This run uses the IHP SG13G2 PDK with a modified .lib file. The gates' delay, capacitance and power values were changed, so the results differ from those of the original IHP SG13G2. The other PDK files (.lef, .gds, wire RC) are unchanged.

[config.mk]
export PLATFORM = ihp-sg13g2
export DESIGN_NAME = cam_frame_capture
export DESIGN_NICKNAME = d
export VERILOG_FILES = /design/src/rtl/cam_frame_capture.sv
export SDC_FILE = /design/constraint.sdc
export NUM_CORES = 1
export LEC_CHECK = 0
export ABC_CLOCK_PERIOD_IN_PS = 3800
export CAP_MARGIN = 20
export CORE_MARGIN = 24
export CORE_UTILIZATION = 63
export DETAILED_ROUTE_END_ITERATION = 8
export DONT_BUFFER_PORTS = 1
export LIB_FILES = /design/modified/sg13g2_stdcell_typ_1p20V_25C.lib
export PLACE_DENSITY = 0.86
export SLEW_MARGIN = 20
export SYNTH_ARGS = -nofsm -noshare
export SYNTH_HDL_FRONTEND = slang
export SYNTH_SLANG_ARGS = --single-unit
[constraint.sdc]
create_clock -name clk -period 3.8 [get_ports clk]
set_input_delay 0.57 -clock clk [delete_from_list [all_inputs] [get_ports clk]]
set_output_delay 0.57 -clock clk [all_outputs]
set_load 0.02 [all_outputs]
[src/rtl/cam_frame_capture.sv]
// Camera capture front-end: frame/row/column tracking, crop window, power-of-two decimation, FWFT pixel FIFO.
// Define CAP_TIMEOUT_EN to add the vsync watchdog and its sticky timeout output.
module cam_frame_capture #(
    parameter int DATA_W      = 8,
    parameter int COL_W       = 10,
    parameter int ROW_W       = 9,
    parameter int FIFO_DEPTH  = 16,
    parameter int FCNT_W      = 16,
    parameter int TIMEOUT_CYC = 2000000
) (
    input  logic              clk,
    input  logic              rst,
    input  logic              start,
    input  logic              stop,
    input  logic              cont_mode,
    input  logic [COL_W-1:0]  win_x0,
    input  logic [ROW_W-1:0]  win_y0,
    input  logic [COL_W-1:0]  win_w,
    input  logic [ROW_W-1:0]  win_h,
    input  logic [1:0]        decim,
    input  logic              vsync,
    input  logic              href,
    input  logic              pix_valid,
    input  logic [DATA_W-1:0] pix_data,
    output logic              out_valid,
    input  logic              out_ready,
    output logic [DATA_W-1:0] out_data,
    output logic              out_sof,
    output logic              out_eol,
    output logic              busy,
    output logic              frame_done,
    output logic [FCNT_W-1:0] frame_count,
    output logic              overflow,
`ifdef CAP_TIMEOUT_EN
    output logic              timeout,
`endif
    output logic [7:0]        drop_count
);

    localparam int AW     = $clog2(FIFO_DEPTH);
    localparam int WORD_W = DATA_W + 2;

    typedef enum logic [2:0] {S_IDLE, S_WAIT_VS, S_VS_HIGH, S_CAPTURE, S_DONE} state_t;

    state_t             state_reg, state_next;
    logic               cont_reg, stop_pend_reg, sof_pend_reg, href_q_reg;
    logic [COL_W-1:0]   x0_reg, w_reg, col_reg;
    logic [ROW_W-1:0]   y0_reg, h_reg, row_reg;
    logic [1:0]         decim_reg;
    logic               frame_done_reg, overflow_reg;
    logic [FCNT_W-1:0]  frame_count_reg;
    logic [7:0]         drop_count_reg;
    logic               timeout_hit, frame_end;

    // Window offsets are one bit wider so a pixel left of / above the window never wraps into it.
    logic [COL_W:0]     dx;
    logic [ROW_W:0]     dy;
    logic [COL_W+1:0]   step_w;
    logic [1:0]         dmask;
    logic               pix_stb, in_win, accept, eol;

    assign pix_stb = href & pix_valid;
    assign dx      = {1'b0, col_reg} - {1'b0, x0_reg};
    assign dy      = {1'b0, row_reg} - {1'b0, y0_reg};
    assign step_w  = (COL_W+2)'(1) << decim_reg;
    assign dmask   = (decim_reg == 2'd0) ? 2'b00 : (decim_reg == 2'd1) ? 2'b01 : 2'b11;
    assign in_win  = (col_reg >= x0_reg) && (row_reg >= y0_reg) &&
                     (dx < {1'b0, w_reg}) && (dy < {1'b0, h_reg}) &&
                     ((dx[1:0] & dmask) == 2'b00) && ((dy[1:0] & dmask) == 2'b00);
    assign accept  = (state_reg == S_CAPTURE) && pix_stb && in_win;
    assign eol     = ({1'b0, dx} + step_w) >= {2'b00, w_reg};

    // FIFO: pointers carry a wrap bit; head_reg is the registered RAM read, with write bypass.
    logic [WORD_W-1:0]  mem [FIFO_DEPTH];
    logic [AW:0]        wr_ptr_reg, rd_ptr_reg, rd_ptr_next;
    logic [WORD_W-1:0]  head_reg, wr_word;
    logic               empty, full, pop, push, drop;

    assign empty       = (wr_ptr_reg == rd_ptr_reg);
    assign full        = (wr_ptr_reg[AW-1:0] == rd_ptr_reg[AW-1:0]) && (wr_ptr_reg[AW] != rd_ptr_reg[AW]);
    assign pop         = !empty && out_ready;
    assign push        = accept && (!full || pop);
    assign drop        = accept && full && !pop;
    assign rd_ptr_next = rd_ptr_reg + {{AW{1'b0}}, pop};
    assign wr_word     = {sof_pend_reg, eol, pix_data};

    always_ff @(posedge clk) begin
        if (push) begin
            mem[wr_ptr_reg[AW-1:0]] <= wr_word;
        end
    end

    always_ff @(posedge clk) begin
        if (rst) begin
            wr_ptr_reg <= '0;
            rd_ptr_reg <= '0;
            head_reg   <= '0;
        end else begin
            if (push) begin
                wr_ptr_reg <= wr_ptr_reg + (AW+1)'(1);
            end
            rd_ptr_reg <= rd_ptr_next;
            if (push && (wr_ptr_reg[AW-1:0] == rd_ptr_next[AW-1:0])) begin
                head_reg <= wr_word;
            end else begin
                head_reg <= mem[rd_ptr_next[AW-1:0]];
            end
        end
    end

    always_comb begin
        state_next = state_reg;
        case (state_reg)
            S_IDLE:    if (start) state_next = S_WAIT_VS;
            S_WAIT_VS: begin
                if (stop || stop_pend_reg) state_next = S_IDLE;
                else if (vsync)            state_next = S_VS_HIGH;
            end
            S_VS_HIGH: begin
                if (stop || stop_pend_reg) state_next = S_IDLE;
                else if (!vsync)           state_next = S_CAPTURE;
            end
            S_CAPTURE: begin
                if (vsync) state_next = (cont_reg && !stop_pend_reg && !stop) ? S_VS_HIGH : S_DONE;
            end
            S_DONE:    state_next = S_IDLE;
            default:   state_next = S_IDLE;
        endcase
        if (timeout_hit) state_next = S_IDLE;
    end

    assign frame_end = (state_reg == S_CAPTURE) && vsync && !timeout_hit;

    always_ff @(posedge clk) begin
        if (rst) begin
            state_reg       <= S_IDLE;
            cont_reg        <= 1'b0;
            stop_pend_reg   <= 1'b0;
            sof_pend_reg    <= 1'b0;
            href_q_reg      <= 1'b0;
            x0_reg          <= '0;
            y0_reg          <= '0;
            w_reg           <= '0;
            h_reg           <= '0;
            decim_reg       <= '0;
            col_reg         <= '0;
            row_reg         <= '0;
            frame_done_reg  <= 1'b0;
            frame_count_reg <= '0;
            overflow_reg    <= 1'b0;
            drop_count_reg  <= '0;
        end else begin
            state_reg      <= state_next;
            href_q_reg     <= href;
            frame_done_reg <= frame_end;
            if (frame_end) begin
                frame_count_reg <= frame_count_reg + FCNT_W'(1);
            end

            if ((state_reg == S_IDLE) && start) begin
                cont_reg       <= cont_mode;
                x0_reg         <= win_x0;
                y0_reg         <= win_y0;
                w_reg          <= win_w;
                h_reg          <= win_h;
                decim_reg      <= (decim == 2'd3) ? 2'd2 : decim;
                overflow_reg   <= 1'b0;
                drop_count_reg <= '0;
            end else if (drop) begin
                overflow_reg <= 1'b1;
                if (drop_count_reg != 8'hFF) drop_count_reg <= drop_count_reg + 8'd1;
            end

            if (state_next == S_IDLE) begin
                stop_pend_reg <= 1'b0;
            end else if (stop && (state_reg != S_IDLE)) begin
                stop_pend_reg <= 1'b1;
            end

            if ((state_reg == S_VS_HIGH) && (state_next == S_CAPTURE)) begin
                row_reg      <= '0;
                col_reg      <= '0;
                sof_pend_reg <= 1'b1;
            end else if (state_reg == S_CAPTURE) begin
                if (push) sof_pend_reg <= 1'b0;
                if (pix_stb && (col_reg != '1)) begin
                    col_reg <= col_reg + COL_W'(1);
                end else if (href_q_reg && !href) begin
                    col_reg <= '0;
                    if (row_reg != '1) row_reg <= row_reg + ROW_W'(1);
                end
            end
        end
    end

`ifdef CAP_TIMEOUT_EN
    localparam int TW = $clog2(TIMEOUT_CYC + 1);
    logic [TW-1:0] to_cnt_reg;
    logic          vsync_q_reg, timeout_reg, to_active;

    assign to_active   = (state_reg == S_WAIT_VS) || (state_reg == S_VS_HIGH) || (state_reg == S_CAPTURE);
    assign timeout_hit = to_active && (to_cnt_reg == TW'(TIMEOUT_CYC - 1));
    assign timeout     = timeout_reg;

    // Any vsync transition proves the camera is alive and restarts the watchdog.
    always_ff @(posedge clk) begin
        if (rst) begin
            to_cnt_reg  <= '0;
            vsync_q_reg <= 1'b0;
            timeout_reg <= 1'b0;
        end else begin
            vsync_q_reg <= vsync;
            if (!to_active || (vsync != vsync_q_reg)) to_cnt_reg <= '0;
            else                                      to_cnt_reg <= to_cnt_reg + TW'(1);
            if ((state_reg == S_IDLE) && start) timeout_reg <= 1'b0;
            else if (timeout_hit)               timeout_reg <= 1'b1;
        end
    end
`else
    logic timeout_unused;
    assign timeout_hit    = 1'b0;
    assign timeout_unused = (TIMEOUT_CYC != 0);
`endif

    assign out_valid   = !empty;
    assign out_data    = head_reg[DATA_W-1:0];
    assign out_eol     = head_reg[DATA_W];
    assign out_sof     = head_reg[DATA_W+1];
    assign busy        = (state_reg != S_IDLE);
    assign frame_done  = frame_done_reg;
    assign frame_count = frame_count_reg;
    assign overflow    = overflow_reg;
    assign drop_count  = drop_count_reg;

endmodule
[ihp-sg13g2_excerpts/config.mk]
# Excerpt of ihp-sg13g2/config.mk
# The design's config.mk overrides what is set with ?=.
export DONT_USE_CELLS += \
sg13g2_lgcp_1 \
sg13g2_sighold \
sg13g2_slgcp_1 \
sg13g2_dfrbp_2
export CORE_MARGIN ?= 17.5
export PLACE_DENSITY ?= 0.65
export MIN_ROUTING_LAYER    ?= Metal2
export MAX_ROUTING_LAYER    ?= Metal5
[ihp-sg13g2_excerpts/tech.lef]
# Excerpt of ihp-sg13g2/lef/sg13g2_tech.lef
LAYER Metal2
  TYPE ROUTING ;
  DIRECTION VERTICAL ;
  PITCH 0.48 ;
  WIDTH 0.20 ;
END Metal2
LAYER Metal3
  TYPE ROUTING ;
  DIRECTION HORIZONTAL ;
  PITCH 0.42 ;
  WIDTH 0.20 ;
END Metal3
LAYER Metal4
  TYPE ROUTING ;
  DIRECTION VERTICAL ;
  PITCH 0.48 ;
  WIDTH 0.20 ;
END Metal4
LAYER Metal5
  TYPE ROUTING ;
  DIRECTION HORIZONTAL ;
  PITCH 0.42 ;
  WIDTH 0.20 ;
END Metal5
# Excerpt of ihp-sg13g2/lef/sg13g2_stdcell.lef
SITE CoreSite
  CLASS CORE ;
  SIZE 0.48 BY 3.78 ;
END CoreSite
[ihp-sg13g2_excerpts/setRC.tcl]
# Excerpt of ihp-sg13g2/setRC.tcl
# Resistance in kohm and capacitance in pF, per um of wire. Final timing uses extracted values instead.
set_layer_rc -layer Metal2 -resistance 2.53519E-03 -capacitance 1.69121E-04
set_layer_rc -layer Metal3 -resistance 1.54329E-03 -capacitance 1.82832E-04
set_layer_rc -layer Metal4 -resistance 6.31424E-04 -capacitance 1.66454E-04
set_layer_rc -layer Metal5 -resistance 6.84051E-04 -capacitance 8.57431E-05
set_wire_rc -signal -resistance 2.07259E-03 -capacitance 1.73072E-04
set_wire_rc -clock -resistance 2.48603E-03 -capacitance 1.44812E-04
[ihp-sg13g2_excerpts/modified/cells.lib]
/* modified .lib: these are not the original PDK's values */
/* An excerpt, not the whole library; the values are the modified ones that the flow read. Cells:
   for some kinds of gate, the type with the most instances after synthesis of run 1. It also covers
   part of the worst setup path after layout of run 1. Some of that path's arcs have their delay
   table, with only the index points near the path's slews and loads. Where several tables fit an
   arc's edges, the slowest sets its delay; tables that set no delay on this path are left out. The
   other tables are samples, cut to their first index points. Other cells, attributes and tables are
   omitted. */
/* /design/modified/sg13g2_stdcell_typ_1p20V_25C.lib (modified) */
library (sg13g2_stdcell_typ_1p20V_25C) {
  delay_model : table_lookup;
  capacitive_load_unit (1,pf);
  leakage_power_unit : "1pW";
  time_unit : "1ns";
  voltage_unit : "1V";
  nom_voltage : 1.2;
  power_lut_template (POWER_7x7ds1) {
    variable_1 : input_transition_time;
    variable_2 : total_output_net_capacitance;
  }
  lu_table_template (TIMING_DELAY_7x7ds1) {
    variable_1 : input_net_transition;
    variable_2 : total_output_net_capacitance;
  }
  power_lut_template (passive_POWER_7x1ds1) {
    variable_1 : input_transition_time;
  }
  cell (sg13g2_a21o_1) {
    area : 12.7008;
    pin (X) {
      direction : "output";
      function : "((A1*A2)+B1)";
      timing () {
        related_pin : "A2";
        timing_sense : positive_unate;
        timing_type : combinational;
        when : "!B1";
        cell_fall (TIMING_DELAY_7x7ds1) {
          index_1 ("0.0186, 0.0966");
          index_2 ("0.0234, 0.039");
          values ( \
            "0.15018, 0.183104", \
            "0.179217, 0.212085" \
          );
        }
      }
    }
    pin (A1) {
      direction : "input";
      capacitance : 0.00309804;
    }
    pin (A2) {
      direction : "input";
      capacitance : 0.00320037;
    }
    pin (B1) {
      direction : "input";
      capacitance : 0.00300006;
    }
  }
  cell (sg13g2_a21oi_1) {
    area : 9.072;
    cell_leakage_power : 169.426;
    pin (Y) {
      direction : "output";
      function : "!((A1*A2)+B1)";
    }
    pin (A1) {
      direction : "input";
      capacitance : 0.00343587;
    }
    pin (A2) {
      direction : "input";
      capacitance : 0.00347642;
    }
    pin (B1) {
      direction : "input";
      capacitance : 0.00328125;
    }
  }
  cell (sg13g2_and2_1) {
    area : 9.072;
    cell_leakage_power : 141.738;
    pin (X) {
      direction : "output";
      function : "(A*B)";
    }
    pin (A) {
      direction : "input";
      capacitance : 0.00361044;
    }
    pin (B) {
      direction : "input";
      capacitance : 0.00360129;
    }
  }
  cell (sg13g2_and3_2) {
    area : 12.7008;
    pin (X) {
      direction : "output";
      function : "(A*B*C)";
      timing () {
        related_pin : "A";
        timing_sense : positive_unate;
        timing_type : combinational;
        cell_fall (TIMING_DELAY_7x7ds1) {
          index_1 ("0.0966, 0.174, 0.3294");
          index_2 ("0.001, 0.0468");
          values ( \
            "0.103103, 0.16428", \
            "0.127745, 0.191246", \
            "0.163987, 0.232014" \
          );
        }
      }
    }
    pin (A) {
      direction : "input";
      capacitance : 0.00362733;
    }
    pin (B) {
      direction : "input";
      capacitance : 0.00358402;
    }
    pin (C) {
      direction : "input";
      capacitance : 0.00358953;
    }
  }
  cell (sg13g2_buf_1) {
    area : 7.2576;
    cell_leakage_power : 103.698;
    pin (X) {
      direction : "output";
      function : "A";
      timing () {
        related_pin : "A";
        timing_sense : positive_unate;
        timing_type : combinational;
        cell_rise (TIMING_DELAY_7x7ds1) {
          index_1 ("0.0186, 0.0966");
          index_2 ("0.039, 0.0648");
          values ( \
            "0.144591, 0.210045", \
            "0.175516, 0.240868" \
          );
        }
      }
    }
    pin (A) {
      direction : "input";
      capacitance : 0.00305558;
    }
  }
  cell (sg13g2_dfrbpq_1) {
    area : 48.9888;
    cell_leakage_power : 541.147;
    pin (Q) {
      direction : "output";
      function : "IQ";
      timing () {
        related_pin : "CLK";
        timing_sense : non_unate;
        timing_type : rising_edge;
        cell_rise (TIMING_DELAY_7x7ds1) {
          index_1 ("0.0186, 0.0966, 0.174");
          index_2 ("0.0234, 0.039");
          values ( \
            "0.307963, 0.368172", \
            "0.360986, 0.421356", \
            "0.396498, 0.456853" \
          );
        }
      }
    }
    pin (CLK) {
      direction : "input";
      capacitance : 0.00329592;
      internal_power () {
        rise_power (passive_POWER_7x1ds1) {
          index_1 ("0.0186, 0.0966, 0.174");
          values ( \
            "0.0135876, 0.0131124, 0.0131449" \
          );
        }
      }
    }
    pin (D) {
      direction : "input";
      capacitance : 0.00168935;
    }
    pin (RESET_B) {
      direction : "input";
      capacitance : 0.00605313;
    }
    ff (IQ,IQN) {
      clear : "RESET_B'";
      clocked_on : "CLK";
      next_state : "D";
    }
  }
  cell (sg13g2_inv_1) {
    area : 5.4432;
    cell_leakage_power : 73.0837;
    pin (Y) {
      direction : "output";
      function : "!(A)";
      timing () {
        related_pin : "A";
        timing_sense : negative_unate;
        timing_type : combinational;
        cell_fall (TIMING_DELAY_7x7ds1) {
          index_1 ("0.0966, 0.174, 0.3294");
          index_2 ("0.001, 0.0234");
          values ( \
            "0.0555579, 0.16499", \
            "0.0705695, 0.212653", \
            "0.0895553, 0.283976" \
          );
        }
      }
    }
    pin (A) {
      direction : "input";
      capacitance : 0.0043872;
    }
  }
  cell (sg13g2_mux2_1) {
    area : 18.144;
    cell_leakage_power : 330.094;
    pin (X) {
      direction : "output";
      function : "(!S*A0)+(S*A1)";
      timing () {
        related_pin : "S";
        timing_sense : negative_unate;
        timing_type : combinational;
        when : "(A0 * !A1)";
        cell_rise (TIMING_DELAY_7x7ds1) {
          index_1 ("0.174, 0.3294");
          index_2 ("0.001, 0.0234");
          values ( \
            "0.171269, 0.241282", \
            "0.200958, 0.271036" \
          );
        }
      }
      internal_power () {
        related_pin : "S";
        rise_power (POWER_7x7ds1) {
          index_1 ("0.0186, 0.0966");
          index_2 ("0.001, 0.0234, 0.039");
          values ( \
            "0.00943984, 0.00983566, 0.00986426", \
            "0.00934485, 0.0097206, 0.00978134" \
          );
        }
      }
    }
    pin (A0) {
      direction : "input";
      capacitance : 0.00364252;
    }
    pin (A1) {
      direction : "input";
      capacitance : 0.00377884;
    }
    pin (S) {
      direction : "input";
      capacitance : 0.00661591;
    }
  }
  cell (sg13g2_nand2_1) {
    area : 7.2576;
    cell_leakage_power : 149.492;
    pin (Y) {
      direction : "output";
      function : "!(A*B)";
      internal_power () {
        related_pin : "B";
        rise_power (POWER_7x7ds1) {
          index_1 ("0.0186, 0.0966");
          index_2 ("0.001, 0.0234");
          values ( \
            "0.00163043, 0.00175375", \
            "0.00150292, 0.00163996" \
          );
        }
      }
    }
    pin (A) {
      direction : "input";
      capacitance : 0.00300137;
    }
    pin (B) {
      direction : "input";
      capacitance : 0.00309724;
    }
  }
  cell (sg13g2_nand2_2) {
    area : 10.8864;
    pin (Y) {
      direction : "output";
      function : "!(A*B)";
      timing () {
        related_pin : "B";
        timing_sense : negative_unate;
        timing_type : combinational;
        cell_fall (TIMING_DELAY_7x7ds1) {
          index_1 ("0.3294, 0.6408");
          index_2 ("0.001, 0.0468, 0.078");
          values ( \
            "0.0883121, 0.256036, 0.335509", \
            "0.11024, 0.337825, 0.435399" \
          );
        }
      }
    }
    pin (A) {
      direction : "input";
      capacitance : 0.00581528;
    }
    pin (B) {
      direction : "input";
      capacitance : 0.00594166;
    }
  }
  cell (sg13g2_nor2_1) {
    area : 7.2576;
    cell_leakage_power : 146.775;
    pin (Y) {
      direction : "output";
      function : "!(A+B)";
    }
    pin (A) {
      direction : "input";
      capacitance : 0.00395288;
    }
    pin (B) {
      direction : "input";
      capacitance : 0.00379478;
    }
  }
  cell (sg13g2_nor3_2) {
    area : 16.3296;
    pin (Y) {
      direction : "output";
      function : "!(A+B+C)";
      timing () {
        related_pin : "B";
        timing_sense : negative_unate;
        timing_type : combinational;
        cell_rise (TIMING_DELAY_7x7ds1) {
          index_1 ("0.0186, 0.0966, 0.174");
          index_2 ("0.001, 0.0468");
          values ( \
            "0.0640505, 0.266701", \
            "0.0883512, 0.295503", \
            "0.102767, 0.321428" \
          );
        }
      }
    }
    pin (A) {
      direction : "input";
      capacitance : 0.0074876;
    }
    pin (B) {
      direction : "input";
      capacitance : 0.00747734;
    }
    pin (C) {
      direction : "input";
      capacitance : 0.0072434;
    }
  }
  cell (sg13g2_o21ai_1) {
    area : 9.072;
    cell_leakage_power : 160.833;
    pin (Y) {
      direction : "output";
      function : "!((A1+A2)*B1)";
      timing () {
        related_pin : "A1";
        timing_sense : negative_unate;
        timing_type : combinational;
        cell_rise (TIMING_DELAY_7x7ds1) {
          index_1 ("0.0186, 0.0966, 0.174");
          index_2 ("0.001, 0.0234");
          values ( \
            "0.0588205, 0.196792", \
            "0.0839065, 0.225308", \
            "0.100218, 0.249713" \
          );
        }
      }
    }
    pin (A1) {
      direction : "input";
      capacitance : 0.00357384;
    }
    pin (A2) {
      direction : "input";
      capacitance : 0.00354104;
    }
    pin (B1) {
      direction : "input";
      capacitance : 0.00340221;
    }
  }
  cell (sg13g2_or2_2) {
    area : 10.8864;
    pin (X) {
      direction : "output";
      function : "(A+B)";
      timing () {
        related_pin : "A";
        timing_sense : positive_unate;
        timing_type : combinational;
        cell_rise (TIMING_DELAY_7x7ds1) {
          index_1 ("0.3294, 0.6408");
          index_2 ("0.001, 0.0468");
          values ( \
            "0.179705, 0.259107", \
            "0.239163, 0.327329" \
          );
        }
      }
    }
    pin (A) {
      direction : "input";
      capacitance : 0.0033894;
    }
    pin (B) {
      direction : "input";
      capacitance : 0.00315141;
    }
  }
  cell (sg13g2_or3_1) {
    area : 12.7008;
    cell_leakage_power : 130.458;
    pin (X) {
      direction : "output";
      function : "(A+B+C)";
    }
    pin (A) {
      direction : "input";
      capacitance : 0.00358004;
    }
    pin (B) {
      direction : "input";
      capacitance : 0.00348813;
    }
    pin (C) {
      direction : "input";
      capacitance : 0.00331625;
    }
  }
  cell (sg13g2_tiehi) {
    area : 7.2576;
    cell_leakage_power : 54.0015;
    pin (L_HI) {
      direction : "output";
      function : "1";
    }
  }
  cell (sg13g2_xnor2_1) {
    area : 14.5152;
    cell_leakage_power : 181.133;
    pin (Y) {
      direction : "output";
      function : "!(A^B)";
    }
    pin (A) {
      direction : "input";
      capacitance : 0.00770185;
    }
    pin (B) {
      direction : "input";
      capacitance : 0.00697098;
    }
  }
  cell (sg13g2_xor2_1) {
    area : 14.5152;
    pin (X) {
      direction : "output";
      function : "(A^B)";
      timing () {
        related_pin : "B";
        timing_sense : positive_unate;
        timing_type : combinational;
        when : "!A";
        cell_rise (TIMING_DELAY_7x7ds1) {
          index_1 ("0.0186, 0.0966, 0.174");
          index_2 ("0.0234, 0.039, 0.0648");
          values ( \
            "0.266385, 0.382804, 0.57686", \
            "0.310255, 0.427661, 0.622208", \
            "0.338247, 0.455639, 0.65017" \
          );
        }
      }
    }
    pin (A) {
      direction : "input";
      capacitance : 0.00787102;
    }
    pin (B) {
      direction : "input";
      capacitance : 0.00703579;
    }
  }
}
The following results are with the modified .lib, not the original.
* Word level (Yosys, flattened, before mapping)
Memory sizes are Yosys's and may differ from the RTL's. A register that Yosys moved wholly into a read port is not among the register bits.
Cells that the tools add are included.
** Word-level totals
- Flip-flop bits (word level) :: 102
- Bits in writable memories :: 160
- Input port bits :: 57
- Word-level logic and storage cells :: 112
- Memories :: 1
** Memories
- mem :: words 16, bits a word 10, rd ports 1, clocked after Yosys merged registers in 1, wr ports 1, line 74 : logic [WORD_W-1:0] mem [FIFO_DEPTH];
** Operators by class
- Add/sub/neg operators :: 9
- Magnitude comparators :: 5
- Equal/unequal tests :: 12
- Shifts and indexed selects :: 1
- Muxes and demuxes :: 18
- Bitwise operators :: 4
- Reduce and logical (&&, ||, !) cells :: 44
** Operators by type and width (number)
- $mux 3 :: 7
- $logic_and 1x1->1 :: 20
- $mux 10 :: 2
- $add 16x1->16 const B :: 1
- $add 11x12->12 :: 1
- $ge 12x10->1 :: 1
- $pmux 3 s4 :: 1
- $shl 1x2->12 const A :: 1
- $lt 11x10->1 :: 1
- $sub 10x10->11 :: 1
- $add 10x1->10 const B :: 1
- $ge 10x10->1 :: 1
- $lt 10x9->1 :: 1
- $ne 10x10->1 const B :: 1
- $sub 9x9->10 :: 1
- $add 9x1->9 const B :: 1
- $eq 3x2->1 const B :: 3
- $ge 9x9->1 :: 1
- $ne 9x9->1 const B :: 1
- $add 8x1->8 const B :: 1
- $ne 8x8->1 const B :: 1
- $logic_not 1->1 :: 6
- $logic_not 2->1 :: 3
- $logic_not 3->1 :: 2
- other kinds (19) :: 33

* Logic depth before layout (Yosys ltp)
Gate-level depths: netlist of run 1.
- Depth in word-level cells :: 12
- Depth in mapped cells :: 20
- Gate-level depth less buffers :: 12

* Worst setup path after synthesis of run 1
No wires, ideal clock.
- Path kind :: flip-flop to flip-flop
- Start point :: register x0_reg[1]
- End point :: memory mem[10][0] (netlist bit)
- Library setup time :: 165 ps
- Arrival time :: 2601 ps
- Required time :: 3635 ps
- Path slack :: 1034 ps
- Cell stages (with the launch flop) :: 20
- Buffers on the path :: 7
- Cell sequence :: dfrbpq_1 > buf_8 > nand2b_2 > a221oi_1 > buf_4 > a21o_2 > buf_8 > nand4_1 > and3_2 > nor3_2 > xor2_1 > nand2_2 > a21o_1 > buf_4 > a221oi_1 > buf_4 > buf_8 > nand4_1 > buf_4 > mux2_1
** On the way
- Word-level cells in the longest chain between the ends :: 10
** Ends and longest elaborated chain
- start, declared :: line 47 : logic [COL_W-1:0] x0_reg, w_reg, col_reg;
- start signal, assigned :: line 162 : x0_reg <= win_x0;
- $sub 10x10->11 or $ge 10x10->1 (tied branches) :: line 63, 67
- $lt 11x10->1 or $logic_and 1x1->1 (tied branches) :: line 68, 67
- $logic_and 1x1->1 :: line 67 : assign in_win = (col_reg >= x0_reg) && (row_reg >= y0_reg) &&
- $logic_and 1x1->1 :: line 68 : (dx < {1'b0, w_reg}) && (dy < {1'b0, h_reg}) &&
- $logic_and 1x1->1 (*) :: line 68
- $logic_and 1x1->1 (*) :: line 69 : ((dx[1:0] & dmask) == 2'b00) && ((dy[1:0] & dmask) == 2'b00);
- $logic_and 1x1->1 (*) :: line 70 : assign accept = (state_reg == S_CAPTURE) && pix_stb && in_win;
- $logic_and 1x1->1 (*) :: line 82 : assign push = accept && (!full || pop);
- $mux 1 (*) :: line 88 : if (push) begin
- $mux 1 (not written as such) (*) :: line 89 : mem[wr_ptr_reg[AW-1:0]] <= wr_word;
- end, declared :: line 74
Mark *: on every way between the ends. The rest lies on a longest branch, timed or not.

* Worst setup path after layout of run 1
- Start point :: register col_reg[2]
- End point :: memory mem[8][2] (netlist bit)
** On the way
- Word-level cells in the longest chain between the ends :: 10
** Ends and longest elaborated chain
- start, declared :: line 47
- start signal, assigned :: line 187 : col_reg <= col_reg + COL_W'(1);
- $sub 10x10->11 or $ge 10x10->1 (tied branches) :: line 63, 67
- $lt 11x10->1 or $logic_and 1x1->1 (tied branches) :: line 68, 67
- $logic_and 1x1->1 (*) :: line 67
- $logic_and 1x1->1 (*) (2 in a row) :: line 68
- $logic_and 1x1->1 (*) :: line 69
- $logic_and 1x1->1 (*) :: line 70
- $logic_and 1x1->1 (*) :: line 82
- $mux 1 (*) :: line 88
- $mux 1 (not written as such) (*) :: line 89
Marks and branches as above.

* The excerpt's cells in the synthesized netlist of run 1
** Cells by type
- dfrbpq_1 :: number 272, area 13325.0 sq um
- mux2_1 :: number 176, area 3193.3 sq um
- nand2_1 :: number 144, area 1045.1 sq um
- buf_1 :: number 126, area 914.5 sq um
- nor2_1 :: number 90, area 653.2 sq um
- a21oi_1 :: number 88, area 798.3 sq um
- o21ai_1 :: number 46, area 417.3 sq um
- and2_1 :: number 39, area 353.8 sq um
- xnor2_1 :: number 38, area 551.6 sq um
- inv_1 :: number 35, area 190.5 sq um
- xor2_1 :: number 28, area 406.4 sq um
- a21o_1 :: number 17, area 215.9 sq um
- or3_1 :: number 9, area 114.3 sq um
- nor3_2 :: number 1, area 16.3 sq um
- and3_2 :: number 1, area 12.7 sq um
- nand2_2 :: number 1, area 10.9 sq um
- or2_2 :: number 1, area 10.9 sq um
- tiehi :: number 1, area 7.3 sq um
- other types (20) :: number 378, area 5493.1 sq um
- all cells :: number 1491, area 27730.4 sq um

* Cell delays on the worst setup path of the routed design of run 1
Extracted parasitics: loads include the wires, and delays are computed at the effective capacitance, not at the whole load.
** Start of the path
- Path kind :: flip-flop to flip-flop
- Clock arrival at the launching flip-flop :: 0.3028 ns
** Arcs
- dfrbpq_1 :: timing arc CLK->Q, transitions rise->rise, input wire delay 0.0000 ns, input slew 0.0252 ns, load capacitance 0.0370 pF, cell delay 0.3647 ns, arrival at the output 0.6675 ns
- inv_1 :: timing arc A->Y, transitions rise->fall, input wire delay 0.0002 ns, input slew 0.2153 ns, load capacitance 0.0089 pF, cell delay 0.1309 ns, arrival at the output 0.7985 ns
- a221oi_1 :: timing arc A1->Y, transitions fall->rise, input wire delay 0.0000 ns, input slew 0.0953 ns, load capacitance 0.0278 pF, cell delay 0.3426 ns, arrival at the output 1.1411 ns
- or2_2 :: timing arc A->X, transitions rise->rise, input wire delay 0.0002 ns, input slew 0.3635 ns, load capacitance 0.0333 pF, cell delay 0.2426 ns, arrival at the output 1.3840 ns
- nand4_1 :: timing arc B->Y, transitions rise->fall, input wire delay 0.0004 ns, input slew 0.0868 ns, load capacitance 0.0087 pF, cell delay 0.1584 ns, arrival at the output 1.5427 ns
- and3_2 :: timing arc A->X, transitions fall->fall, input wire delay 0.0001 ns, input slew 0.1496 ns, load capacitance 0.0169 pF, cell delay 0.1417 ns, arrival at the output 1.6845 ns
- nor3_2 :: timing arc B->Y, transitions fall->rise, input wire delay 0.0003 ns, input slew 0.0403 ns, load capacitance 0.0082 pF, cell delay 0.1029 ns, arrival at the output 1.7877 ns
- xor2_1 :: timing arc B->X, transitions rise->rise, input wire delay 0.0001 ns, input slew 0.0986 ns, load capacitance 0.0398 pF, cell delay 0.4338 ns, arrival at the output 2.2215 ns
- nand2_2 :: timing arc B->Y, transitions rise->fall, input wire delay 0.0012 ns, input slew 0.4543 ns, load capacitance 0.0082 pF, cell delay 0.1274 ns, arrival at the output 2.3500 ns
- a21o_1 :: timing arc A2->X, transitions fall->fall, input wire delay 0.0001 ns, input slew 0.0853 ns, load capacitance 0.0241 pF, cell delay 0.1763 ns, arrival at the output 2.5264 ns
- a221oi_1 :: timing arc B1->Y, transitions fall->rise, input wire delay 0.0003 ns, input slew 0.0792 ns, load capacitance 0.0046 pF, cell delay 0.1354 ns, arrival at the output 2.6621 ns
- buf_2 :: timing arc A->X, transitions rise->rise, input wire delay 0.0000 ns, input slew 0.1226 ns, load capacitance 0.0402 pF, cell delay 0.1476 ns, arrival at the output 2.8097 ns
- buf_1 :: timing arc A->X, transitions rise->rise, input wire delay 0.0011 ns, input slew 0.0838 ns, load capacitance 0.0430 pF, cell delay 0.1803 ns, arrival at the output 2.9912 ns
- nand4_1 :: timing arc B->Y, transitions rise->fall, input wire delay 0.0008 ns, input slew 0.1640 ns, load capacitance 0.0146 pF, cell delay 0.2334 ns, arrival at the output 3.2253 ns
- buf_1 :: timing arc A->X, transitions fall->fall, input wire delay 0.0002 ns, input slew 0.2062 ns, load capacitance 0.0630 pF, cell delay 0.2338 ns, arrival at the output 3.4593 ns
- mux2_1 :: timing arc S->X, transitions fall->rise, input wire delay 0.0011 ns, input slew 0.1818 ns, load capacitance 0.0104 pF, cell delay 0.2019 ns, arrival at the output 3.6623 ns
** At the end point
- Arrival time :: 3.6625 ns
- Required time :: 3.9276 ns
- Path slack :: 0.2651 ns

The following results are with the modified .lib, not the original.
==> results of run 1 <==
layer usage:
| metal | wire length, microns | share of wire |
|---|---|---|
| Metal5 | 27 | 0.00051 |
| Metal4 | 2948 | 0.056 |
| Metal3 | 20250 | 0.39 |
| Metal2 | 29240 | 0.56 |
kinds of logic (layout without fill, tap and decap cells):
logic type,after synthesis,in the layout,share of synthesized area
and+or+nand+nor,526,526,0.1670
muxes,226,226,0.1839
xor gates and xnor gates,66,66,0.03455
buffers and inverters,201,179,0.06006
DFF,272,272,0.4805
AOI/OAI and AO/OA,199,199,0.07371
other,1,272,0.0002617
per-stage QoR:
stage | worst slack (ns) | hold slack [ns] | total power, W
after floorplan | 1.034 | 0.3553 | 0.005179
after global placement | 0.3952 | 0.3669 | 0.005189
after detailed placement | 0.2295 | 0.3772 | 0.005201
after CTS | 0.1360 | 0.3463 | 0.007856
after global routing | 0.05122 | 0.3505 | 0.008003
final | 0.2651 | 0.3416 | 0.007864
power groups by stage:
stage               combinational, W  sequential [W]  clock, W
global placement            0.000312         0.00488         0
finish                      0.000337         0.00484   0.00269
CTS                         0.000324         0.00484   0.00269
global route                0.000374         0.00484   0.00279
floorplan                   0.000318         0.00486         0
detailed placement          0.000322         0.00488         0
layout make-up:
cell class / count / area share
clock buffer: 49 / 0.06549
inverter: 35 / 0.006157
multi-input combinational: 1017 / 0.4115
sequential: 272 / 0.4306
tie: 272 / 0.06379
timing repair buffer: 95 / 0.02246
worst paths after layout:
path / startpoint / endpoint / cells past startpoint
hold / removal: rst / x0_reg[7] / 1
setup / recovery: col_reg[2] / mem[8][2] / 15
setup reg to reg: col_reg[2] / mem[8][2] / 15
hold reg to reg: h_reg[3] / h_reg[3] / 2
placed cells by master, fill, tap and decap left out, types with 14 or more instances in the layout:
cell type | netlist | routed
a221oi_1 | 24 | 24
nand2_1 | 144 | 144
nand2b_1 | 42 | 42
and2_1 | 39 | 39
mux4_1 | 50 | 50
and3_1 | 14 | 14
inv_1 | 35 | 35
buf_1 | 126 | 92
nor2b_1 | 34 | 34
o21ai_1 | 46 | 46
a21o_1 | 17 | 17
nor3_1 | 26 | 26
xnor2_1 | 38 | 38
nor2_1 | 90 | 90
nand4_1 | 40 | 40
mux2_1 | 176 | 176
tiehi | 1 | 272
a21oi_1 | 88 | 88
dfrbpq_1 | 272 | 272
buf_16 | 0 | 40
nand3_1 | 49 | 49
xor2_1 | 28 | 28
a22oi_1 | 23 | 23
==> impl_metrics.json, run 1 <==
{
  "drt-wirelength-per-cell_microns": 30.16,
  "cts_max_path_buffers": 3,
  "regToRegSetupSlack_ns": 0.27,
  "path_delay_family": "simple AND/OR/NAND/NOR gates",
  "finalNonFillerCells": 1740,
  "tap_cells": 0,
  "synthCells": 1491,
  "finalSetupTns_ns": 0,
  "overflow": 0,
  "final_area_sq_um": 30940,
  "first_global_vias": 11250,
  "critPathMaxFanout": 8,
  "ys_seq_elements": 272,
  "fp.dieH_microns": 257.8,
  "die_area_sq_um": 66460,
  "place_area_sq_um": 28890,
  "gp_congestion": 0.4839,
  "core_area_sq_um": 42820,
  "status": "complete, no violations",
  "grtUsagemetal2": 0.2806,
  "vias": 11390,
  "numClockSinks": 272,
  "antenna_found_initial": 0,
  "fp.dieW_microns": 257.8,
  "drc": 0,
  "synth_top_area_share": 0.4805,
  "grt_max_degree": 87,
  "crit_type": "reg -> reg",
  "drt_first_iter_violations": 858,
  "largest_reg_flops": 160,
  "p_sw_frac": 0.1625,
  "portBuffers": 0,
  "p_sw_w": 0.001278,
  "wl_microns": 52470,
  "metal4_usage": 0.005052,
  "use_metal3": 0.1406,
  "synth_commonest_cells": "dfrbpq_1 (272), mux2_1 (176), nand2_1 (144)",
  "num_antenna_cells": 0,
  "synth_ff_type": "dfrbpq_1",
  "synth-seq-area-share": 0.4805,
  "final-seq-area_sq_um": 13330,
  "numCtsBuffers": 43,
  "max_freq_ghz": 0.2829,
  "yosys-top-cells-area": "dfrbpq_1 (48%), mux2_1 (12%), mux4_1 (6.9%), nand2_1 (3.8%), buf_1 (3.3%)",
  "p_int_w": 0.006585,
  "period_needed_ns": 3.535,
  "finalHoldViolCount": 0,
  "hold_buffers": 0,
  "dpl.hpwl_microns": 37730,
  "path_buf_inv": 4,
  "io_pins": 95,
  "cap_violations": 0,
  "insertion_delay_ns": 0.31,
  "setup_viol": 0,
  "path_cells": "inv_1 > a221oi_1 > or2_2 > nand4_1 > and3_2 > nor3_2 > xor2_1 > nand2_2 > a21o_1 > a221oi_1 > buf_2 > buf_1 > nand4_1 > buf_1 > mux2_1",
  "drv_fanout": 0,
  "grt_pass1_wl_microns": 80530,
  "worst_pin_slew_ns": 0.6198,
  "fillers": 1744,
  "netlist_area_sq_um": 27730,
  "crit_arrival_ns": 3.66,
  "rsz0062_at_grt": "no",
  "slew_violations": 0,
  "synth_cell_types": 38,
  "leakagePower_nw": 974.0,
  "slew_headroom": 0.7528,
  "fin_util": 0.7227,
  "comb_power_share": 0.043,
  "placed_cells": 1688,
  "cts_resized": 0,
  "flow.area_growth_from_synthesis_pct": 11.59,
  "finalCritPeriodShare": 0.9302,
  "slowest_stage": "xor2_1",
  "cts_tree": "built",
  "via_per_inst": 6.548,
  "vdd.ir_drop.worst_mv": 7.284,
  "synth.largest_area_cell": "dfrbpq_1",
  "slowest_delay_ns": 0.43,
  "layout-drive-gt1-share": 0.03391,
  "firstDrtPassIters": 5,
  "yosysWarningCount": 1,
  "power_density_nw_per_um2": 254.1,
  "grt_usage": 0.1026,
  "postSynthAreaPerCell_sq_um": 18.60,
  "cts_setup_buffers": 0,
  "ant_nets": 0,
  "clk_pin_slew_ns": 0.03,
  "critPathRequiredTime_ns": 3.93,
  "min_path_type": "in -> reg",
  "cts_htree_levels": 3,
  "p_clk_frac": 0.342,
  "root_buffer": "buf_8",
  "rows": 54,
  "seq_power_share": 0.616,
  "synth.most_common_cell": "dfrbpq_1",
  "initial_core_util": 0.6477,
  "fin_skew_ns": 0.01123,
  "fin_nets": 1793,
  "busiest_layer": "Metal2",
  "worst_setup_path_end_kind": "flop",
  "worstSetupStartpointType": "flop",
  "multi_input_area_sq_um": 12730
}
Power figures use the tool's default switching activity.
==> run 2, diff against run 1 <==
- GPL_TIMING_DRIVEN: not set -> 0
The following results are with the modified .lib, not the original.
==> run 2 against run 1 <==
  * Critical path type unchanged
  * Non-clock buffer count up 150
  * Worst setup slack worse by 0.080 ns
  * Sequential share of layout area is 1.8 points lower
  * Clock power is essentially flat
  * Flip-flop and latch count is the same
  * Count of clock-buffer cells in the layout is the same
  * Fmax fell by 2.2%
  * Global-route usage rose by 1.5 points
  * Clock skew rose by 0.0028 ns
  * Highest routed layer unchanged
  * Largest cell class unchanged
  * Critical endpoint is now mem[13][0]
==> impl_metrics.json, run 2 (same netlist as run 1, synthesis figures left out) <==
{
  "status": "complete, no violations",
  "fin_nets": 1943,
  "cts_htree_levels": 3,
  "via_per_inst": 6.646,
  "path_common_cell": "buf_4",
  "portBuffers": 0,
  "die_area_sq_um": 66460,
  "finalCritPeriodShare": 0.9512,
  "io_pins": 95,
  "cts_max_path_buffers": 3,
  "core_area_sq_um": 42820,
  "dr.max_layer_used": "Metal5",
  "worst_setup_path_end_kind": "flop",
  "hold_path_startpoint": "win_w[4]",
  "crit_start": "col_reg[1]",
  "leakagePower_nw": 912.1,
  "wl_microns": 59950,
  "fp.dieW_microns": 257.8,
  "drv_fanout": 0,
  "worst_pin_slew_ns": 0.5266,
  "ant_nets": 0,
  "slew_headroom": 0.7900,
  "final_area_sq_um": 32330,
  "gp_congestion": 0.4788,
  "slowest_stage": "dfrbpq_1",
  "grt_usage": 0.1179,
  "numCtsBuffers": 43,
  "initial_core_util": 0.6477,
  "slew_violations": 0,
  "vdd.ir_drop.worst_mv": 6.180,
  "tap_cells": 0,
  "setup_viol": 0,
  "finalSetupTns_ns": 0,
  "drc": 0,
  "drt-wirelength-per-cell_microns": 31.72,
  "fin_skew_ns": 0.01399,
  "layout-drive-gt1-share": 0.05820,
  "first_global_vias": 11900,
  "cts_tree": "built",
  "antenna_found_initial": 0,
  "flow.area_growth_from_synthesis_pct": 16.57,
  "critPathMaxFanout": 8,
  "insertion_delay_ns": 0.31,
  "worstSetupStartpointType": "flop",
  "min_path_type": "in -> reg",
  "dpl.hpwl_microns": 44680,
  "p_sw_frac": 0.1685,
  "p_clk_frac": 0.339,
  "path_delay_family": "buffers and inverters",
  "whs_ns": 0.3797,
  "fin_util": 0.7550,
  "mostFrequentLayoutCells": "dfrbpq_1 (272), tiehi (272), buf_1 (192)",
  "hold_buffers": 0,
  "power_density_nw_per_um2": 246.1,
  "crit_type": "reg -> reg",
  "p_int_w": 0.006615,
  "p_sw_w": 0.001340,
  "crit_arrival_ns": 3.76,
  "num_antenna_cells": 0,
  "comb_power_share": 0.054,
  "largest_reg_flops": 160,
  "path_buf_inv": 12,
  "drt_first_iter_violations": 1161,
  "drt-metal2-wl_microns": 32960,
  "finalHoldViolCount": 0,
  "r2r-start": "col_reg[1]",
  "seq_power_share": 0.607,
  "critPathRequiredTime_ns": 3.94,
  "fp.dieH_microns": 257.8,
  "grt_max_degree": 9,
  "place_area_sq_um": 30250,
  "cap_violations": 0,
  "dr_wl_metal4_microns": 4672,
  "max_freq_ghz": 0.2766,
  "wl_metal3_microns": 22240,
  "rows": 54,
  "root_buffer": "buf_8",
  "firstDrtPassIters": 5,
  "vias": 12560,
  "path_cells": "buf_8 > buf_2 > nand2b_2 > a221oi_1 > buf_4 > buf_1 > a21o_2 > buf_8 > nand4_1 > and3_2 > nor3_2 > xor2_1 > buf_2 > nand2_2 > a21o_1 > buf_4 > a221oi_1 > buf_4 > buf_8 > buf_1 > nand4_1 > buf_4 > buf_2 > mux2_1",
  "clk_pin_slew_ns": 0.03,
  "overflow": 0,
  "grt_pass1_wl_microns": 89640,
  "period_needed_ns": 3.615,
  "numClockSinks": 272,
  "slowest_delay_ns": 0.27
}
-- run 2: changes by cell type in the layout (fill, tap and decap cells not counted) --
cell,delta
buf_8,+5
buf_4,+23
buf_2,+22
buf_1,+100
nand2_2,+1
nand2_1,-1
-- run 2: worst reg2reg max path: cells and delay by family, from the launching register on --
family | cells | stage delay (ns)
compound gates | 4 | 0.61
xor+xnor | 1 | 0.18
buf+inv | 12 | 1.43
flops | 1 | 0.27
mux | 1 | 0.18
simple gates | 6 | 0.78
-- run 2: per-stage QoR --
| stage | std cells | setup WS, ns | total power (W) |
|---|---|---|---|
| floorplan | 1762 | 1.034 | 0.005179 |
| global placement | 1762 | 0.5598 | 0.005243 |
| detailed placement | 1838 | -0.1288 | 0.005270 |
| CTS | 1887 | 0.02652 | 0.007929 |
| global route | 1890 | -0.03404 | 0.008091 |
| finish | 1890 | 0.1853 | 0.007956 |
-- run 2: power groups by stage --
stage	registers (W)	logic (W)	clock network (W)
floorplan	0.00486	0.000318	0
global placement	0.00487	0.000378	0
detailed placement	0.00487	0.000404	0
CTS	0.00483	0.000406	0.00269
global route	0.00483	0.000469	0.00279
finish	0.00483	0.000427	0.00270
-- run 2: what timing repair did --
action | 4_1_cts | 5_1_grt
setup buffers | 0 | 3
gates resized for setup | 10 | 3
setup endpoints to repair | 64 | 138
pin swaps | 1 | 2
-- run 2: area by class of cell --
type,instances,area (sq um)
Inverter,35,190.5
Timing Repair Buffer,79,596.9
Buffer,166,1475
Fill cell,1672,10490
Tie cell,272,1974
Sequential cell,272,13330
Clock buffer,49,2027
Multi-Input combinational cell,1017,12740
-- run 2: layer usage --
layer / up-vias / GRT usage
Metal2: 5870 / 0.3264
Metal4: 18 / 0.009449
Metal1: 6001 / -
Metal5: - / 0
Metal3: 671 / 0.1555
-- run 2: worst paths after layout --
kind,cells past startpoint,endpoint,slack [ns]
hold / removal,2,w_reg[4],0.38
hold reg to reg,2,stop_pend_reg,0.38
setup / recovery,24,mem[13][0],0.19
setup reg to reg,24,mem[13][0],0.19
==> run 3, diff against run 2 <==
- CORE_ASPECT_RATIO: not set -> 1.75
- GPL_ROUTABILITY_DRIVEN: not set -> 0
The following results are with the modified .lib, not the original.
==> run 3 against run 2 <==
  * Critical endpoint is now head_reg[5]
  * Combinational power is 2% higher
  * Flip-flop and latch count stayed put
  * Count of clock-buffer cells in the layout stayed put
  * First-iteration DRC count is 5.9% higher
  * Critical path type unchanged
  * Core utilization is 0.44 points lower
  * Sequential share of layout area hardly changed
==> impl_metrics.json, run 3 (same netlist as run 1, synthesis figures left out) <==
{
  "worstSetupStartpointType": "flop",
  "initial_core_util": 0.6433,
  "power_density_nw_per_um2": 245.9,
  "grt_pass1_wl_microns": 90780,
  "fp.dieH_microns": 325.5,
  "fp.dieW_microns": 206.6,
  "mostFrequentLayoutCells": "dfrbpq_1 (272), tiehi (272), buf_1 (191)",
  "cts_htree_levels": 3,
  "worst_setup_path_end_kind": "flop",
  "core_area_sq_um": 43110,
  "layout-drive-gt1-share": 0.06032,
  "total_power_w": 0.007957,
  "numClockSinks": 272,
  "clk_pin_slew_ns": 0.02,
  "tap_cells": 0,
  "max_freq_ghz": 0.2768,
  "overflow": 0,
  "drt-wirelength-per-cell_microns": 32.37,
  "finalSetupTns_ns": 0,
  "cts_max_path_buffers": 3,
  "rsz0062_at_grt": "no",
  "slew_violations": 0,
  "dpl.hpwl_microns": 46510,
  "status": "complete, no violations",
  "fin_nets": 1943,
  "drt_first_iter_violations": 1230,
  "setup_viol": 0,
  "grt_max_degree": 11,
  "min_path_type": "in -> reg",
  "first_global_vias": 11770,
  "numCtsBuffers": 43,
  "period_needed_ns": 3.612,
  "finalHoldViolCount": 0,
  "die_area_sq_um": 67260,
  "vdd.ir_drop.worst_mv": 4.197,
  "hold_buffers": 0,
  "regToRegSetupSlack_ns": 0.19,
  "wl_microns": 61190,
  "flow.area_growth_from_synthesis_pct": 16.68,
  "portBuffers": 0,
  "worst_pin_slew_ns": 0.5158,
  "slew_headroom": 0.7943,
  "finalCritPeriodShare": 0.9506,
  "via_per_inst": 6.678,
  "drv_fanout": 0,
  "insertion_delay_ns": 0.31,
  "num_antenna_cells": 0,
  "vias": 12620,
  "root_buffer": "buf_8",
  "rows": 72,
  "crit_arrival_ns": 3.74,
  "firstDrtPassIters": 5,
  "critPathRequiredTime_ns": 3.93,
  "ant_nets": 0,
  "cap_violations": 0,
  "largest_reg_flops": 160,
  "antenna_found_initial": 0,
  "leakagePower_nw": 918.4,
  "cts_tree": "built",
  "drc": 0,
  "grt_usage": 0.1201,
  "fin_skew_ns": 0.006466,
  "critPathMaxFanout": 8,
  "io_pins": 95,
  "crit_type": "reg -> reg"
}
## run 3: layout make-up
class | instances | area, sq um
plain buffers | 166 | 1475
clock buffers | 49 | 2027
fillers | 1743 | 10750
inverters | 35 | 190.5
multi-input cells | 1017 | 12760
flip-flops and latches | 272 | 13330
tie cells | 272 | 1974
repair buffers | 79 | 604.2
## run 3: critical path, stage by stage (launching register included)
cell	delay [ns]
dfrbpq_1	0.24
buf_1	0.13
buf_1	0.20
xor2_1	0.19
nor4_2	0.24
nand2_2	0.19
and2_1	0.11
buf_1	0.10
nand3_1	0.07
xor2_1	0.17
buf_2	0.20
buf_2	0.16
buf_2	0.24
buf_2	0.19
buf_2	0.29
mux4_1	0.33
mux4_1	0.22
nand2b_1	0.07
a21oi_1	0.08
## run 3: worst paths after layout
path / from / endpoint / cells after the start
worst max register to register: wr_ptr_reg[0] / head_reg[5] / 18
worst max-delay path: wr_ptr_reg[0] / head_reg[5] / 18
worst min-delay path: win_y0[0] / y0_reg[0] / 2
worst min register to register: stop_pend_reg / stop_pend_reg / 2
## run 3: repair_timing
item | in CTS | in global routing
gates resized for setup | 12 | 6
pin swaps | 1 | 1
setup endpoints to repair | 72 | 131
setup buffers | 2 | 1
## run 3: routing by layer
metal / part of all wire / GRT usage / vias up / wire, microns
Metal5: 0.0018 / 0 / - / 108
Metal4: 0.11 / 0.02100 / 10 / 6709
Metal1: - / - / 6009 / -
Metal2: 0.56 / 0.3460 / 5864 / 34200
Metal3: 0.33 / 0.1365 / 739 / 20170
## run 3: metrics by stage
step / cell area (sq um) / util / setup slack (ns) / instances / hold WS [ns]
finish: 32360 / 0.7506 / 0.1877 / 1890 / 0.3833
global route: 32360 / 0.7506 / 0.01321 / 1890 / 0.3417
CTS: 32310 / 0.7495 / 0.008920 / 1888 / 0.3549
detailed placement: 30240 / 0.7015 / -0.2723 / 1837 / 0.3750
global placement: 29700 / 0.6889 / 0.4716 / 1762 / 0.3681
floorplan: 29700 / - / 1.034 / 1762 / 0.3553
## run 3: report_power, final
| group | internal [W] | switching (W) |
|---|---|---|
| combinational | 0.000136 | 0.000299 |
| sequential | 0.00481 | 0.0000141 |
| clock | 0.00166 | 0.00103 |
| total | 0.00661 | 0.00134 |
